<file path="src/rtl/counter_pkg.sv">
// Shared types for the counter strobe path: FSM states, direction codes,
// strobe idle level and a helper that sizes the phase timer.
package counter_pkg;

    typedef enum logic [1:0] {
        IDLE,
        LOW,
        GAP,
        FIN
    } state_t;

    localparam logic DIR_UP      = 1'b0;
    localparam logic DIR_DN      = 1'b1;
    localparam logic STROBE_IDLE = 1'b1;

    // Timer holds max(a,b)-1 at most; keep at least one bit.
    function automatic int tmr_width(input int a, input int b);
        int m;
        m = (a > b) ? a : b;
        return (m > 1) ? $clog2(m) : 1;
    endfunction

endpackage

</file>
<file path="src/rtl/step_pulser_if.sv">
// Command handshake bundle for step_pulser.
// Ports: CMD_VALID, CMD_DIR, CMD_COUNT (master out), CMD_READY (slave out).
interface step_pulser_if #(
    parameter int CW = 8
);
    logic          CMD_VALID;
    logic          CMD_READY;
    logic          CMD_DIR;
    logic [CW-1:0] CMD_COUNT;

    modport master (
        output CMD_VALID,
        output CMD_DIR,
        output CMD_COUNT,
        input  CMD_READY
    );

    modport slave (
        input  CMD_VALID,
        input  CMD_DIR,
        input  CMD_COUNT,
        output CMD_READY
    );
endinterface

</file>
<file path="src/rtl/phase_timer.sv">
// Loadable down-counter with zero flag; times the LOW and GAP phases.
// Ports: CLK, CLR (async low), load, load_val in; zero out.
module phase_timer #(
    parameter int TW = 1
) (
    input  logic          CLK,
    input  logic          CLR,
    input  logic          load,
    input  logic [TW-1:0] load_val,
    output logic          zero
);
    logic [TW-1:0] cnt;

    always_ff @(posedge CLK or negedge CLR) begin
        if (!CLR)
            cnt <= '0;
        else if (load)
            cnt <= load_val;
        else if (cnt != '0)
            cnt <= cnt - 1'b1;
    end

    assign zero = (cnt == '0);
endmodule

</file>
<file path="src/rtl/step_pulser.sv">
// Command-driven INC/DEC strobe generator for the counter_6 chain.
// Ports: CLK, CLR (async low), cmd (valid/ready slave: DIR, COUNT),
//   INC, DEC (idle high, rising edge = step), BUSY, DONE, REMAIN.
// Option: STEP_PULSER_ABORT_EN adds a synchronous ABORT input.
module step_pulser
    import counter_pkg::*;
#(
    parameter int CW      = 8,
    parameter int LOW_CYC = 1,
    parameter int GAP_CYC = 1
) (
    input  logic          CLK,
    input  logic          CLR,
    step_pulser_if.slave  cmd,
`ifdef STEP_PULSER_ABORT_EN
    input  logic          ABORT,
`endif
    output logic          INC,
    output logic          DEC,
    output logic          BUSY,
    output logic          DONE,
    output logic [CW-1:0] REMAIN
);
    localparam int TW = tmr_width(LOW_CYC, GAP_CYC);
    localparam logic [TW-1:0] LOW_LD = TW'(LOW_CYC - 1);
    localparam logic [TW-1:0] GAP_LD = TW'(GAP_CYC - 1);

    state_t        state;
    logic          dir;
    logic          rdy;
    logic          ab_pend;
    logic          abort_in;
    logic          accept;
    logic          t_zero;
    logic          t_load;
    logic [TW-1:0] t_val;

`ifdef STEP_PULSER_ABORT_EN
    assign abort_in = ABORT;
`else
    assign abort_in = 1'b0;
`endif

    assign cmd.CMD_READY = rdy;
    assign accept = cmd.CMD_VALID & rdy;

    phase_timer #(.TW(TW)) u_tmr (
        .CLK      (CLK),
        .CLR      (CLR),
        .load     (t_load),
        .load_val (t_val),
        .zero     (t_zero)
    );

    always_comb begin
        t_load = 1'b0;
        t_val  = LOW_LD;
        unique case (state)
            IDLE: t_load = accept && (cmd.CMD_COUNT != '0);
            LOW: begin
                t_load = t_zero;
                t_val  = GAP_LD;
            end
            GAP: t_load = t_zero && !abort_in && (REMAIN != '0);
            FIN: t_load = 1'b0;
        endcase
    end

    always_ff @(posedge CLK or negedge CLR) begin
        if (!CLR) begin
            state   <= IDLE;
            dir     <= DIR_UP;
            rdy     <= 1'b1;
            ab_pend <= 1'b0;
            INC     <= STROBE_IDLE;
            DEC     <= STROBE_IDLE;
            BUSY    <= 1'b0;
            DONE    <= 1'b0;
            REMAIN  <= '0;
        end else begin
            unique case (state)
                IDLE: begin
                    ab_pend <= 1'b0;
                    if (accept) begin
                        dir    <= cmd.CMD_DIR;
                        REMAIN <= cmd.CMD_COUNT;
                        BUSY   <= 1'b1;
                        rdy    <= 1'b0;
                        if (cmd.CMD_COUNT != '0) begin
                            state <= LOW;
                            if (cmd.CMD_DIR == DIR_DN)
                                DEC <= ~STROBE_IDLE;
                            else
                                INC <= ~STROBE_IDLE;
                        end else begin
                            state <= FIN;
                            DONE  <= 1'b1;
                        end
                    end
                end
                LOW: begin
                    if (t_zero) begin
                        // Rising edge here is the counted step.
                        INC    <= STROBE_IDLE;
                        DEC    <= STROBE_IDLE;
                        REMAIN <= REMAIN - 1'b1;
                        if (ab_pend || abort_in) begin
                            state <= FIN;
                            DONE  <= 1'b1;
                        end else begin
                            state <= GAP;
                        end
                    end else if (abort_in) begin
                        // Finish this low phase; no runt pulse.
                        ab_pend <= 1'b1;
                    end
                end
                GAP: begin
                    if (abort_in || (t_zero && REMAIN == '0)) begin
                        state <= FIN;
                        DONE  <= 1'b1;
                    end else if (t_zero) begin
                        state <= LOW;
                        if (dir == DIR_DN)
                            DEC <= ~STROBE_IDLE;
                        else
                            INC <= ~STROBE_IDLE;
                    end
                end
                FIN: begin
                    state   <= IDLE;
                    DONE    <= 1'b0;
                    BUSY    <= 1'b0;
                    rdy     <= 1'b1;
                    ab_pend <= 1'b0;
                end
            endcase
        end
    end
endmodule

</file>
<file path="src/flat_wrapper.sv">
// flat-port wrapper written by rule: the top's interface ports become plain ports
module step_pulser_flat import counter_pkg::*;
#(
    parameter int CW      = 8,
    parameter int LOW_CYC = 1,
    parameter int GAP_CYC = 1
)
  (CLK, CLR, INC, DEC, BUSY, DONE, REMAIN, cmd_CMD_VALID, cmd_CMD_DIR, cmd_CMD_COUNT, cmd_CMD_READY);
  step_pulser_if #(.CW(CW)) cmd_i ();
  input  logic CLK;
  input  logic CLR;
  output logic INC;
  output logic DEC;
  output logic BUSY;
  output logic DONE;
  output logic [CW-1:0] REMAIN;
  input wire logic [$bits(cmd_i.CMD_VALID)-1:0] cmd_CMD_VALID;
  input wire logic [$bits(cmd_i.CMD_DIR)-1:0] cmd_CMD_DIR;
  input wire logic [$bits(cmd_i.CMD_COUNT)-1:0] cmd_CMD_COUNT;
  output wire logic [$bits(cmd_i.CMD_READY)-1:0] cmd_CMD_READY;
  assign cmd_i.CMD_VALID = cmd_CMD_VALID;
  assign cmd_i.CMD_DIR = cmd_CMD_DIR;
  assign cmd_i.CMD_COUNT = cmd_CMD_COUNT;
  assign cmd_CMD_READY = cmd_i.CMD_READY;
  step_pulser #(.CW(CW), .LOW_CYC(LOW_CYC), .GAP_CYC(GAP_CYC)) u_core (.CLK(CLK), .CLR(CLR), .cmd(cmd_i), .INC(INC), .DEC(DEC), .BUSY(BUSY), .DONE(DONE), .REMAIN(REMAIN));
endmodule
</file>
<file path="config.mk">
export PLATFORM = asap7
export DESIGN_NAME = step_pulser_flat
export DESIGN_NICKNAME = d
export VERILOG_FILES = /design/src/rtl/counter_pkg.sv /design/src/rtl/step_pulser_if.sv /design/src/rtl/phase_timer.sv /design/src/rtl/step_pulser.sv /design/src/flat_wrapper.sv
export SDC_FILE = /design/constraint.sdc
export NUM_CORES = 1
export LEC_CHECK = 0
export ABC_AREA = 1
export BUFFER_PORTS_ARGS = -buffer_cell BUFx2_ASAP7_75t_R
export CORE_UTILIZATION = 55
export CORNER = TC
export CTS_CLUSTER_SIZE = 24
export DETAILED_ROUTE_END_ITERATION = 10
export PLACE_DENSITY = 0.85
export SYNTH_ARGS = -nofsm -noshare
export SYNTH_HDL_FRONTEND = slang
export SYNTH_SLANG_ARGS = --single-unit
</file>
<file path="constraint.sdc">
# times in ps, capacitances in fF
create_clock -name CLK -period 320 [get_ports CLK]
set_clock_uncertainty 20 [all_clocks]
set_input_delay 64 -clock CLK [delete_from_list [all_inputs] [get_ports CLK]]
set_output_delay 64 -clock CLK [all_outputs]
set_load 0.5 [all_outputs]
</file>
# ---- Word level (Yosys, flattened, before mapping)
# Index checks and enable logic that the tools add are counted.
dict set report totals {
  inputBits 12
  ff_bits 17
  mem_count 0
  ramBits 0
  mem_bits_ro 0
  latchBits 0
}
dict set report classes {
  mux 35
  n_eq_ne 15
  reduce_logical 17
  order_cmp 0
  shift 0
  n_addsub 2
  n_mul 0
  div 0
  bitwise 3
}
# operator n
set ops {}
lappend ops {{two-way mux 1 bit} 20}
lappend ops {{two-way mux 8 bit} 2}
lappend ops {{case mux 8 bit (2 select lines)} 1}
lappend ops {{AND reduction 8 bit} 2}
lappend ops {{nonzero test 8 bit} 2}
lappend ops {{inequality test 2 bit (second input constant)} 7}
lappend ops {{two-way mux 2 bit} 5}
lappend ops {{case mux 1 bit (3 select lines)} 3}
lappend ops {{zero test 8 bit} 1}
lappend ops {{inequality test 2 x 1 -> 1 bit (second input constant)} 4}
lappend ops {{case mux 2 bit (4 select lines)} 1}
lappend ops {{subtractor 8 x 1 -> 8 bit (second input constant)} 1}
lappend ops {{AND reduction 3 bit} 2}
lappend ops {{AND reduction 5 bit} 1}
lappend ops {{equality test 2 bit (second input constant)} 2}
lappend ops {{case mux 1 bit (2 select lines)} 2}
lappend ops {{case mux 1 bit (4 select lines)} 1}
lappend ops {{AND reduction 2 bit} 2}
lappend ops {{nonzero test 2 bit} 2}
lappend ops {{logical AND 1 bit} 3}
lappend ops {{inequality test 3 x 2 -> 1 bit (second input constant)} 1}
lappend ops {{nonzero test 3 bit} 1}
lappend ops {{equality test 2 x 1 -> 1 bit (second input constant)} 1}
lappend ops {{zero test 2 bit} 1}
lappend ops {{3 further kinds} 4}

# ---- Depth between registers and ports, before layout
# Gate-level depths: netlist of the first run.
dict set report depth {
  ltp_word 4
  mapped_depth 9
}

# ---- By module
# A second synthesis of the first run with hierarchy kept.
dict set report unflattened {
  hier_cells 131
  area_unflattened_um2 17.292
}
# mod instances area_per_inst_um2 cells_each
set modules_own_cells {}
lappend modules_own_cells {step_pulser 1 16.723 128}
lappend modules_own_cells {phase_timer 1 0.569 3}

# ---- Worst setup path before layout of the first run
# Ideal clock, no wire load.
dict set report synth_path {
  path_type {register to register}
  startpoint {register u_core.state[0]}
  endpoint {register u_core.REMAIN[4]}
  setup_time_ps 18.8
  arrival_time_ps 226.5
  required_ps 281.2
  synth_period_minus_slack_ps 265.3
  stages_incl_launch_ff 8
  n_path_buf 1
  slack_ps 54.7
  cell_sequence {DFFASRHQNx1 > NAND2x2 > INVx4 > NAND2x2 > AND2x4 > BUFx12f > OA21x2 > AO21x2}
}
dict set report synth_between {
  elab_chain_len 3
  elab_cells_between_ends 7
  cone_classes {eq/ne: 3; mux: 1; reduce/logical: 3}
}
# item line_no
set synth_rtl {}
lappend synth_rtl {{start: declaration} step_pulser.sv:28} ;# state_t state;
lappend synth_rtl {{start signal: assignment} step_pulser.sv:71} ;# state <= IDLE;
lappend synth_rtl {{start signal: assignment} step_pulser.sv:90} ;# state <= LOW;
lappend synth_rtl {{start signal: assignment} step_pulser.sv:96} ;# state <= FIN;
lappend synth_rtl {{equality test 2 x 1 -> 1 bit or zero test 2 bit (tied branches)} step_pulser.sv:81} ;# unique case (state)
lappend synth_rtl {{inequality test 2 bit (no source line) (tied with other cells)} -}
lappend synth_rtl {{AND reduction 3 bit (no source line)} -}
lappend synth_rtl {{end signal: assignment} step_pulser.sv:86} ;# REMAIN <= cmd.CMD_COUNT;
lappend synth_rtl {{end signal: assignment} step_pulser.sv:106} ;# REMAIN <= REMAIN - 1'b1;
lappend synth_rtl {{end: declaration} step_pulser.sv:22} ;# output logic [CW-1:0] REMAIN
# Several ways; a longest one is shown, not always the timed one.
# A chain may end at the register's enable or synchronous reset.

# ---- Worst setup path in the final report of the first run
dict set report layout_path {
  startpoint {register u_core.state[0]}
  endpoint {register u_core.REMAIN[2]}
}
# Same word-level chain as after synthesis.

==> flow_metrics.py, run 1 <==
metrics = {
    "outcome": {
        "run_status": "finished clean",
    },
    "power_and_ir_drop": {
        "internal_power_mw": 0.0654,
        "pwr-share-comb": 0.084,
        "p_sw_mw": 0.0246,
        "power_density_nw_per_um2": 4540,
        "power_leakage_nw": 17.6,
        "peakVddDrop_uv": 2800,
        "p_seq_frac": 0.477,
        "netSwitchingFraction": 0.273,
        "clkPwrFrac": 0.439,
    },
    "sta": {
        "rsz0062_at_grt": "no",
        "finalSetupViolCount": 0,
        "fin_hold_ws_ps": 1.63,
        "fin_tns_setup_ps": 0,
        "period_share": 0.921,
        "worst_slew_pin_slew_ps": 75.6,
        "finalHoldViolCount": 0,
        "slew_headroom": 0.764,
        "slew_viol_final": 0,
        "setup_ws_ps": 25.2,
        "max_freq_ghz": 3.39,
        "finalCriticalPeriod_ps": 295,
    },
    "finish": {
        "antenna_cells": 0,
        "drive_above_1_share": 0.286,
        "fillers": 151,
        "finalNetCount": 181,
        "syn_to_final_growth_pct": 22.1,
        "finalInstanceArea_sq_um": 19.8,
    },
    "detailed_routing": {
        "m3_length_microns": 151,
        "routed_via_density": 5.65,
        "dr.pass1.iters": 2,
        "drt-initial-drc-count": 12,
        "drc": 0,
        "m2Wirelength_microns": 104,
        "vias": 1163,
        "wl_per_cell_microns": 1.44,
        "antenna_left": 0,
        "wl_m4_microns": 30,
        "routed_wl_microns": 297,
    },
    "worst_setup_path": {
        "crit_fanout": 12,
        "reg2regPathDepth": 8,
        "slowest_delay_ps": 88,
        "crit_required_ps": 328,
        "cp-startpoint": "u_core.state[0]$_DFFE_PN0P_",
        "r2r_start": "u_core.state[0]$_DFFE_PN0P_",
        "path_class": "register to register",
        "path_cells": "NAND2x2, INVx4, NAND2x2, AND2x4, INVx1, NOR2x1, NOR2x1, AOI21x1",
        "startpoint_type": "register",
        "slowest_stage": "DFFASRHQNx1",
        "crit_arrival_ps": 302,
        "cp-end-kind": "register",
    },
    "min_path": {
        "min_path_type": "input pin to async pin",
    },
    "clock_tree": {
        "cts_tree": "built",
        "cts_resized": 0,
        "cts_buffers": 3,
        "post_cts.repair.setup_buffers": 0,
        "hold_buffers": 0,
        "clock_latency_ps": 44,
        "h-tree-depth": 1,
        "clk_path_buf_depth": 2,
        "cts.sinks": 16,
        "cts_root_buffer": "BUFx2",
        "cts.clk_slew.worst_paths_ps": 30,
    },
    "logic_synthesis": {
        "synth_cell_types": 24,
        "syn_area_sq_um": 16.2,
        "ys_seq_elements": 16,
        "syn_avg_cell_area_sq_um": 0.129,
        "seq_area_frac_synth": 0.374,
        "synthCells": 126,
        "synthArstFlopShare": 1.00,
        "yosys_warnings": 1,
        "synth_top_flop_cell": "DFFASRHQNx1",
    },
    "floorplanning": {
        "num_rows": 19,
        "dieArea_sq_um": 55.2,
        "start_util": 0.586,
        "die_h_microns": 7.43,
        "ios": 25,
        "core_sq_um": 27.7,
        "die_w_microns": 7.43,
    },
    "place": {
        "routabilityCongestion": 0.504,
        "dp_slack_ps": 29.9,
        "port_buffers": 24,
        "dp_hpwl_microns": 245,
        "postPlaceCellArea_sq_um": 19.4,
    },
    "global_routing": {
        "grt.overflow.total": 0,
        "grt_use_total": 0.0683,
        "grt_pass1_wl_microns": 503,
        "grt_max_degree": 17,
        "grt_pass1_vias": 1184,
    },
    "flow_run": {
        "cap_violations": 0,
    },
}
routing by layer:
metal  share of wire  GRT usage
M2              0.35      0.138
M3              0.51      0.145
M4              0.10     0.0261
M5             0.034     0.0229
M6                 0          0
M7                 0          0
worst max-delay path: cells and delay by family, from the launching register on:
kind / cells / cell delay (ps)
flops: 1 / 88
compound gates: 1 / 14
buf+inv: 2 / 29
simple gates: 5 / 123
power groups by stage:
stage                     logic, mW  clock network (mW)  registers [mW]
after global routing        0.00802              0.0412          0.0429
after detailed placement    0.00751                   0          0.0444
final                       0.00756              0.0395          0.0430
after CTS                   0.00754              0.0397          0.0430
after global placement      0.00746                   0          0.0444
after floorplan             0.00256                   0          0.0444
per-stage QoR:
step                      utilization  power (mW)  std cells
after floorplan                     -      0.0470        141
after global placement          0.701      0.0519        202
after detailed placement        0.701      0.0519        202
after CTS                       0.715      0.0902        206
after global routing            0.715      0.0921        206
final                           0.715      0.0900        206
cells in the mapped netlist (2+ instances only):
| cell type | instances | area share |
|---|---|---|
| NAND2x2 | 4 | 0.036 |
| NOR2x1 | 19 | 0.10 |
| NOR3x1 | 2 | 0.020 |
| NAND2x1 | 14 | 0.075 |
| DFFASRHQNx1 | 16 | 0.37 |
| INVx2 | 3 | 0.011 |
| AOI21x1 | 7 | 0.050 |
| AND2x2 | 4 | 0.022 |
| OAI21x1 | 10 | 0.072 |
| OA21x2 | 4 | 0.025 |
| AO21x1 | 9 | 0.049 |
| INVx1 | 21 | 0.057 |
| OAI22x1 | 2 | 0.018 |
area by class of cell:
class	instances	area, sq um	share of cell area
Tie cell	16	0.700	0.0353
Sequential cell	16	6.07	0.306
Multi-Input combinational cell	82	8.53	0.430
Inverter	25	1.18	0.0596
Tap cell	38	1.11	0.0559
Clock buffer	4	0.394	0.0199
Timing Repair Buffer	25	1.84	0.0927
layout by cell type (no fill, tap or decap):
| cell type | netlist | routed |
|---|---|---|
| NOR2x1 | 19 | 19 |
| BUFx2 | 0 | 27 |
| NAND2x2 | 4 | 4 |
| NAND3x1 | 1 | 1 |
| AND2x2 | 4 | 4 |
| OA22x2 | 1 | 1 |
| DFFASRHQNx1 | 16 | 16 |
| OA21x2 | 4 | 4 |
| NAND2x1 | 14 | 14 |
| BUFx8 | 0 | 1 |
| TIEHIx1 | 1 | 16 |
| AOI22x1 | 1 | 1 |
| OR3x1 | 1 | 1 |
| OAI22x1 | 2 | 2 |
| AO22x1 | 1 | 1 |
| BUFx3 | 0 | 1 |
| OAI21x1 | 10 | 10 |
| INVx1 | 21 | 21 |
| AO21x1 | 9 | 9 |
| AND2x4 | 1 | 1 |
| AO21x2 | 1 | 1 |
| NOR3x1 | 2 | 2 |
| INVx2 | 3 | 3 |
| INVx4 | 1 | 1 |
| AOI21x1 | 7 | 7 |
sequential cells by signal, indices dropped and copies added (netlist names):
name                  count
u_core.REMAIN             8
u_core.DEC                1
u_core.INC                1
u_core.dir                1
u_core.BUSY               1
u_core.DONE               1
u_core.state              2
u_core.cmd.CMD_READY      1
path summary, 6_finish.rpt:
path	end	slack (ps)
max in group asynchronous	u_core.DEC$_DFFE_PN1P_	233
worst min-delay path	u_core.REMAIN[7]$_DFFE_PN0P_	2
worst max-delay path	u_core.REMAIN[2]$_DFFE_PN0P_	25
worst max register to register	u_core.REMAIN[2]$_DFFE_PN0P_	25
min in group CLK	u_core.REMAIN[0]$_DFFE_PN0P_	20
worst min register to register	u_core.DONE$_DFFE_PN0P_	38
logic make-up after synthesis:
kind of cell,Yosys count,synth area share
DFF,16,0.374
AOI/OAI and AO/OA,36,0.246
other,1,0.00270
and+or+nand+nor,46,0.279
buffers and inverters,27,0.0979
(Power assumes the default switching activity.)
==> run 2, diff against run 1 <==
--- a/config.mk
+++ b/config.mk
@@ -7,4 +7,3 @@
 export LEC_CHECK = 0
-export ABC_AREA = 1
-export BUFFER_PORTS_ARGS = -buffer_cell BUFx2_ASAP7_75t_R
+export ABC_AREA = 0
 export CORE_UTILIZATION = 55
@@ -13,3 +12,4 @@
 export DETAILED_ROUTE_END_ITERATION = 10
-export PLACE_DENSITY = 0.85
+export DONT_BUFFER_PORTS = 1
+export PLACE_DENSITY = 0.77
 export SYNTH_ARGS = -nofsm -noshare
==> constraint.sdc (replaced) <==
# times in ps, capacitances in fF
create_clock -name CLK -period 320 [get_ports CLK]
set_clock_uncertainty 20 [all_clocks]
set_input_delay 48 -clock CLK [delete_from_list [all_inputs] [get_ports CLK]]
set_output_delay 48 -clock CLK [all_outputs]
set_load 0.5 [all_outputs]
==> flow_metrics.py, run 2 <==
metrics = {
    "outcome": {
        "run_status": "finished clean",
    },
    "place": {
        "dp_hpwl_microns": 249,
        "place_inst": 169,
        "port_buffers": 0,
        "postPlaceCellArea_sq_um": 17.6,
        "routabilityCongestion": 0.480,
        "dp_slack_ps": 57.3,
    },
    "global_routing": {
        "grt_pass1_vias": 1231,
        "grt_use_total": 0.0829,
        "grt_pass1_wl_microns": 555,
        "grt.overflow.total": 0,
        "grt_max_degree": 22,
    },
    "clock_tree": {
        "cts_tree": "built",
        "clock_latency_ps": 45,
        "cts.sinks": 16,
        "clk_path_buf_depth": 2,
        "cts_root_buffer": "BUFx2",
        "h-tree-depth": 1,
        "cts_buffers": 3,
        "cts.clk_slew.worst_paths_ps": 30,
        "post_cts.repair.setup_buffers": 0,
        "cts_resized": 0,
    },
    "finish": {
        "largest_reg_flops": 8,
        "antenna_cells": 0,
        "final_common_cell": "INVx1",
        "stdcell_count": 180,
        "top_register": "u_core.REMAIN",
        "syn_to_final_growth_pct": 16.0,
        "finalInstanceArea_sq_um": 18.5,
        "postLayoutCoreUtil": 0.675,
        "final_cell_mix": "INVx1 (18), DFFASRHQNx1 (16), TIEHIx1 (16)",
        "top_regs": "u_core.REMAIN x8, u_core.state x2",
        "finalNetCount": 155,
        "drive_above_1_share": 0.239,
    },
    "power_and_ir_drop": {
        "power_density_nw_per_um2": 13200,
        "peakVddDrop_uv": 9320,
        "power_leakage_nw": 12.5,
        "total_power_mw": 0.245,
    },
    "sta": {
        "worst_slew_pin_slew_ps": 77.6,
        "finalHoldViolCount": 0,
        "period_share": 0.829,
        "finalSetupViolCount": 0,
        "max_freq_ghz": 3.77,
        "slew_viol_final": 0,
        "rsz0062_at_grt": "no",
        "fin_hold_ws_ps": 0.688,
        "fin_tns_setup_ps": 0,
        "finalCriticalPeriod_ps": 265,
        "setup_ws_ps": 54.6,
        "slew_headroom": 0.758,
    },
    "logic_synthesis": {
        "ys_seq_elements": 16,
        "synth_top_flop_cell": "DFFASRHQNx1",
        "ys_top_cells_by_area": "DFFASRHQNx1 (38%), INVx1 (4.9%), AO221x1 (4.6%)",
        "synth_area_leader_cell": "DFFASRHQNx1",
        "synth.top_cell.area_share": 0.380,
        "yosys_warnings": 1,
        "seq_area_frac_synth": 0.380,
        "synthArstFlopShare": 1.00,
        "syn_area_sq_um": 16.0,
        "syn_avg_cell_area_sq_um": 0.136,
        "synth_cell_types": 26,
        "synth_most_common_cell": "INVx1",
        "synth_common_cells": "INVx1 (18), DFFASRHQNx1 (16), AO21x1 (8), AND3x1 (7), NAND2x1 (7)",
        "synthCells": 117,
    },
    "worst_setup_path": {
        "startpoint_type": "register",
        "path_class": "register to register",
        "crit_fanout": 9,
        "reg2regPathDepth": 4,
        "cp-end-kind": "register",
        "crit_required_ps": 325,
        "crit_arrival_ps": 271,
    },
    "min_path": {
        "min_path_type": "input pin to register",
        "worstHoldPathCells": 3,
    },
    "detailed_routing": {
        "drt-initial-drc-count": 61,
        "wl_per_cell_microns": 1.86,
        "antenna_left": 0,
        "drc": 0,
        "routed_via_density": 6.95,
        "vias": 1251,
        "routed_wl_microns": 334,
        "dr.pass1.iters": 3,
    },
    "floorplanning": {
        "core_sq_um": 27.4,
        "ios": 25,
        "die_h_microns": 7.39,
        "start_util": 0.582,
        "dieArea_sq_um": 54.5,
        "die_w_microns": 7.39,
        "num_rows": 19,
    },
    "flow_run": {
        "cap_violations": 0,
    },
}
-- run 2: changes by cell type after synthesis, sizes merged, moves of 3 or more --
cell   change
OAI21      -8
OR3        +4
AND3       +7
AO22       +3
NAND2     -11
BUF        +3
AO221      +5
INV        -6
OA211      +4
NOR2      -16
-- run 2: worst paths after layout --
check | from | to | slack [ps]
max | u_core.REMAIN[1]$_DFFE_PN0P_ | u_core.DEC$_DFFE_PN1P_ | 55
min | cmd_CMD_COUNT[3] | u_core.REMAIN[3]$_DFFE_PN0P_ | 0.7
max reg2reg | u_core.REMAIN[1]$_DFFE_PN0P_ | u_core.DEC$_DFFE_PN1P_ | 55
min reg2reg | u_core.INC$_DFFE_PN1P_ | u_core.INC$_DFFE_PN1P_ | 36
max in group asynchronous | CLR | u_core.cmd.CMD_READY$_DFFE_PN1P_ | 232
min in group asynchronous | CLR | u_core.REMAIN[6]$_DFFE_PN0P_ | 1
-- run 2: kinds of logic (layout without fill, tap and decap cells) --
kind of cell / Yosys count / after routing / share of synthesized area
other: 1 / 16 / 0.00274
and+or+nand+nor: 34 / 34 / 0.216
AOI/OAI and AO/OA: 42 / 42 / 0.315
DFF: 16 / 16 / 0.380
buffers and inverters: 24 / 34 / 0.0859
-- run 2: critical path, cell delays in order, from the launching register on --
cell and delay, ps:
DFFASRHQNx1 86, AND5x2 63, AOI211x1 23, OA211x2 37, OAI22x1 15
-- run 2: per-layer routing --
| layer | track usage | wire [microns] |
|---|---|---|
| M7 | 0 | 0 |
| M6 | 0 | 0 |
| M5 | 0.0343 | 15 |
| M4 | 0.0335 | 48 |
| M3 | 0.167 | 159 |
| M2 | 0.172 | 110 |
-- run 2: layout make-up --
class | count | area, sq um
fill | 146 | 8.92
multi-input combinational | 76 | 8.47
sequential | 16 | 6.07
tap | 38 | 1.11
timing repair buffer | 11 | 0.919
inverter | 19 | 0.846
tie | 16 | 0.700
clock buffer | 4 | 0.394
-- run 2: what timing repair did --
item                                   CTS  global route
hold buffers                             7             0
setup endpoints to repair                0             0
endpoints found under the hold margin   23             0
-- run 2: power by group --
| group | switching [mW] | total (mW) | leakage [nW] | internal, mW |
|---|---|---|---|---|
| clock | 0.0192 | 0.0393 | 0.443 | 0.0201 |
| combinational | 0.0563 | 0.102 | 9.20 | 0.0460 |
| sequential | 0.0228 | 0.103 | 2.81 | 0.0803 |
==> run 3, diff against run 2 <==
Settings changed: ABC_AREA 0 to 1.
Clock period 320 ps to 250 ps, I/O delays scaled along.
==> flow_metrics.py, run 3 (same netlist as run 1, synthesis figures left out) <==
metrics = {
    "place": {
        "place_inst": 189,
        "dp_slack_ps": -4.12,
        "dp_hpwl_microns": 248,
        "port_buffers": 0,
        "routabilityCongestion": 0.506,
    },
    "worst_setup_path": {
        "cp-end-kind": "register",
        "path_class": "register to register",
        "startpoint_type": "register",
        "crit_required_ps": 259,
        "crit_fanout": 6,
        "crit_arrival_ps": 260,
    },
    "detailed_routing": {
        "routed_via_density": 5.89,
        "drc": 0,
        "drt-initial-drc-count": 29,
        "vias": 1290,
        "dr.pass1.iters": 2,
        "routed_wl_microns": 337,
        "wl_per_cell_microns": 1.54,
        "antenna_left": 0,
    },
    "min_path": {
        "min_path_type": "input pin to register",
    },
    "sta": {
        "fin_tns_setup_ps": -1.07,
        "worst_slew_pin_slew_ps": 64.3,
        "max_freq_ghz": 3.98,
        "finalSetupViolCount": 1,
        "setup_ws_ps": -1.07,
        "finalCriticalPeriod_ps": 251,
        "slew_viol_final": 0,
        "rsz0062_at_grt": "yes",
        "finalHoldViolCount": 0,
        "slew_headroom": 0.799,
        "fin_hold_ws_ps": 6.70,
        "period_share": 1.00,
    },
    "clock_tree": {
        "cts.sinks": 16,
        "clk_path_buf_depth": 2,
        "cts_tree": "built",
        "cts.clk_slew.worst_paths_ps": 29,
        "clock_latency_ps": 45,
        "cts_buffers": 3,
        "h-tree-depth": 1,
        "cts_root_buffer": "BUFx2",
    },
    "outcome": {
        "violations": "setup timing",
        "run_status": "finished with violations",
    },
    "finish": {
        "drive_above_1_share": 0.343,
        "top_regs": "u_core.REMAIN x8, u_core.state x2",
        "syn_to_final_growth_pct": 30.0,
        "stdcell_count": 219,
        "antenna_cells": 0,
        "final_cell_mix": "BUFx2 (22), INVx1 (20), NOR2x1 (19)",
        "top_register": "u_core.REMAIN",
        "finalNetCount": 194,
        "largest_reg_flops": 8,
        "multiInputGateArea_sq_um": 8.53,
        "fillers": 132,
        "final_common_cell": "BUFx2",
        "register_area_sq_um": 6.07,
    },
    "flow_run": {
        "cap_violations": 0,
    },
    "power_and_ir_drop": {
        "power_density_nw_per_um2": 5470,
        "peakVddDrop_uv": 3450,
        "total_power_mw": 0.115,
        "power_leakage_nw": 20.5,
    },
    "global_routing": {
        "grt_use_total": 0.0763,
        "grt.overflow.total": 0,
        "grt_max_degree": 14,
        "grt_pass1_wl_microns": 556,
        "grt_pass1_vias": 1267,
    },
    "floorplanning": {
        "dieArea_sq_um": 55.2,
        "die_h_microns": 7.43,
        "num_rows": 19,
        "die_w_microns": 7.43,
        "start_util": 0.586,
        "core_sq_um": 27.7,
        "ios": 25,
    },
}
-- run 3: cell count changes in the layout (fill, tap and decap cells not counted), moves of 3 or more --
cell     previous run  this run
AO221x1             5         0
NAND2x1             7        14
BUFx2              10        22
OR3x1               5         1
OA211x2             4         0
NOR2x1              3        19
OAI21x1             2        10
INVx2               1         4
BUFx3               3        18
AO22x1              4         1
AND3x1              7         0
NAND2x2             0         4
-- run 3: worst max-delay path: stages, from the launching register on --
cell,delay [ps]
DFFASRHQNx1,81
NAND2x2,25
INVx4,12
NAND2x2,14
AND2x4,24
BUFx6f,21
AO21x1,19
AND2x2,19
-- run 3: layout make-up --
type / instances / area share
Multi-Input combinational cell: 82 / 0.404
Clock buffer: 4 / 0.0187
Tap cell: 38 / 0.0525
Timing Repair Buffer: 38 / 0.147
Inverter: 25 / 0.0567
Tie cell: 16 / 0.0332
Sequential cell: 16 / 0.287
-- run 3: routing by layer --
metal | wire (microns) | up-vias | track usage
M1 | - | 488 | -
M2 | 106 | 684 | 0.153
M3 | 172 | 98 | 0.160
M4 | 38 | 20 | 0.0225
M5 | 20 | 0 | 0.0355
M6 | 0 | 0 | 0
M7 | 0 | - | 0
-- run 3: final timing paths --
kind / cells past startpoint / to / slack (ps) / startpoint
max reg2reg: 7 / u_core.REMAIN[5]$_DFFE_PN0P_ / -1 / u_core.state[0]$_DFFE_PN0P_
min: 4 / u_core.cmd.CMD_READY$_DFFE_PN1P_ / 7 / cmd_CMD_VALID
min reg2reg: 1 / u_core.DONE$_DFFE_PN0P_ / 39 / u_core.DONE$_DFFE_PN0P_
max: 7 / u_core.REMAIN[5]$_DFFE_PN0P_ / -1 / u_core.state[0]$_DFFE_PN0P_
max in group asynchronous: 5 / u_core.REMAIN[4]$_DFFE_PN0P_ / 141 / CLR
min in group asynchronous: 4 / u_core.INC$_DFFE_PN1P_ / 10 / CLR
-- run 3: power breakdown --
part | leakage (nW) | switching [mW] | total [mW] | internal (mW)
logic | 17.1 | 0.00581 | 0.0101 | 0.00423
registers | 2.90 | 0 | 0.0550 | 0.0550
clock network | 0.443 | 0.0247 | 0.0504 | 0.0257
-- run 3: stage by stage --
step / util / cell area [sq um]
after floorplan: - / 16.9
final: 0.762 / 21.1
after global placement: 0.675 / 18.7
after CTS: 0.745 / 20.6
after detailed placement: 0.675 / 18.7
after global routing: 0.762 / 21.1
-- run 3: timing repair --
item,CTS,global route
hold buffers,19,0
hold endpoints to repair,27,0
setup endpoints to repair,7,8
setup buffers,2,5
pin swaps,0,2
cloned,0,0
resized for setup,0,1
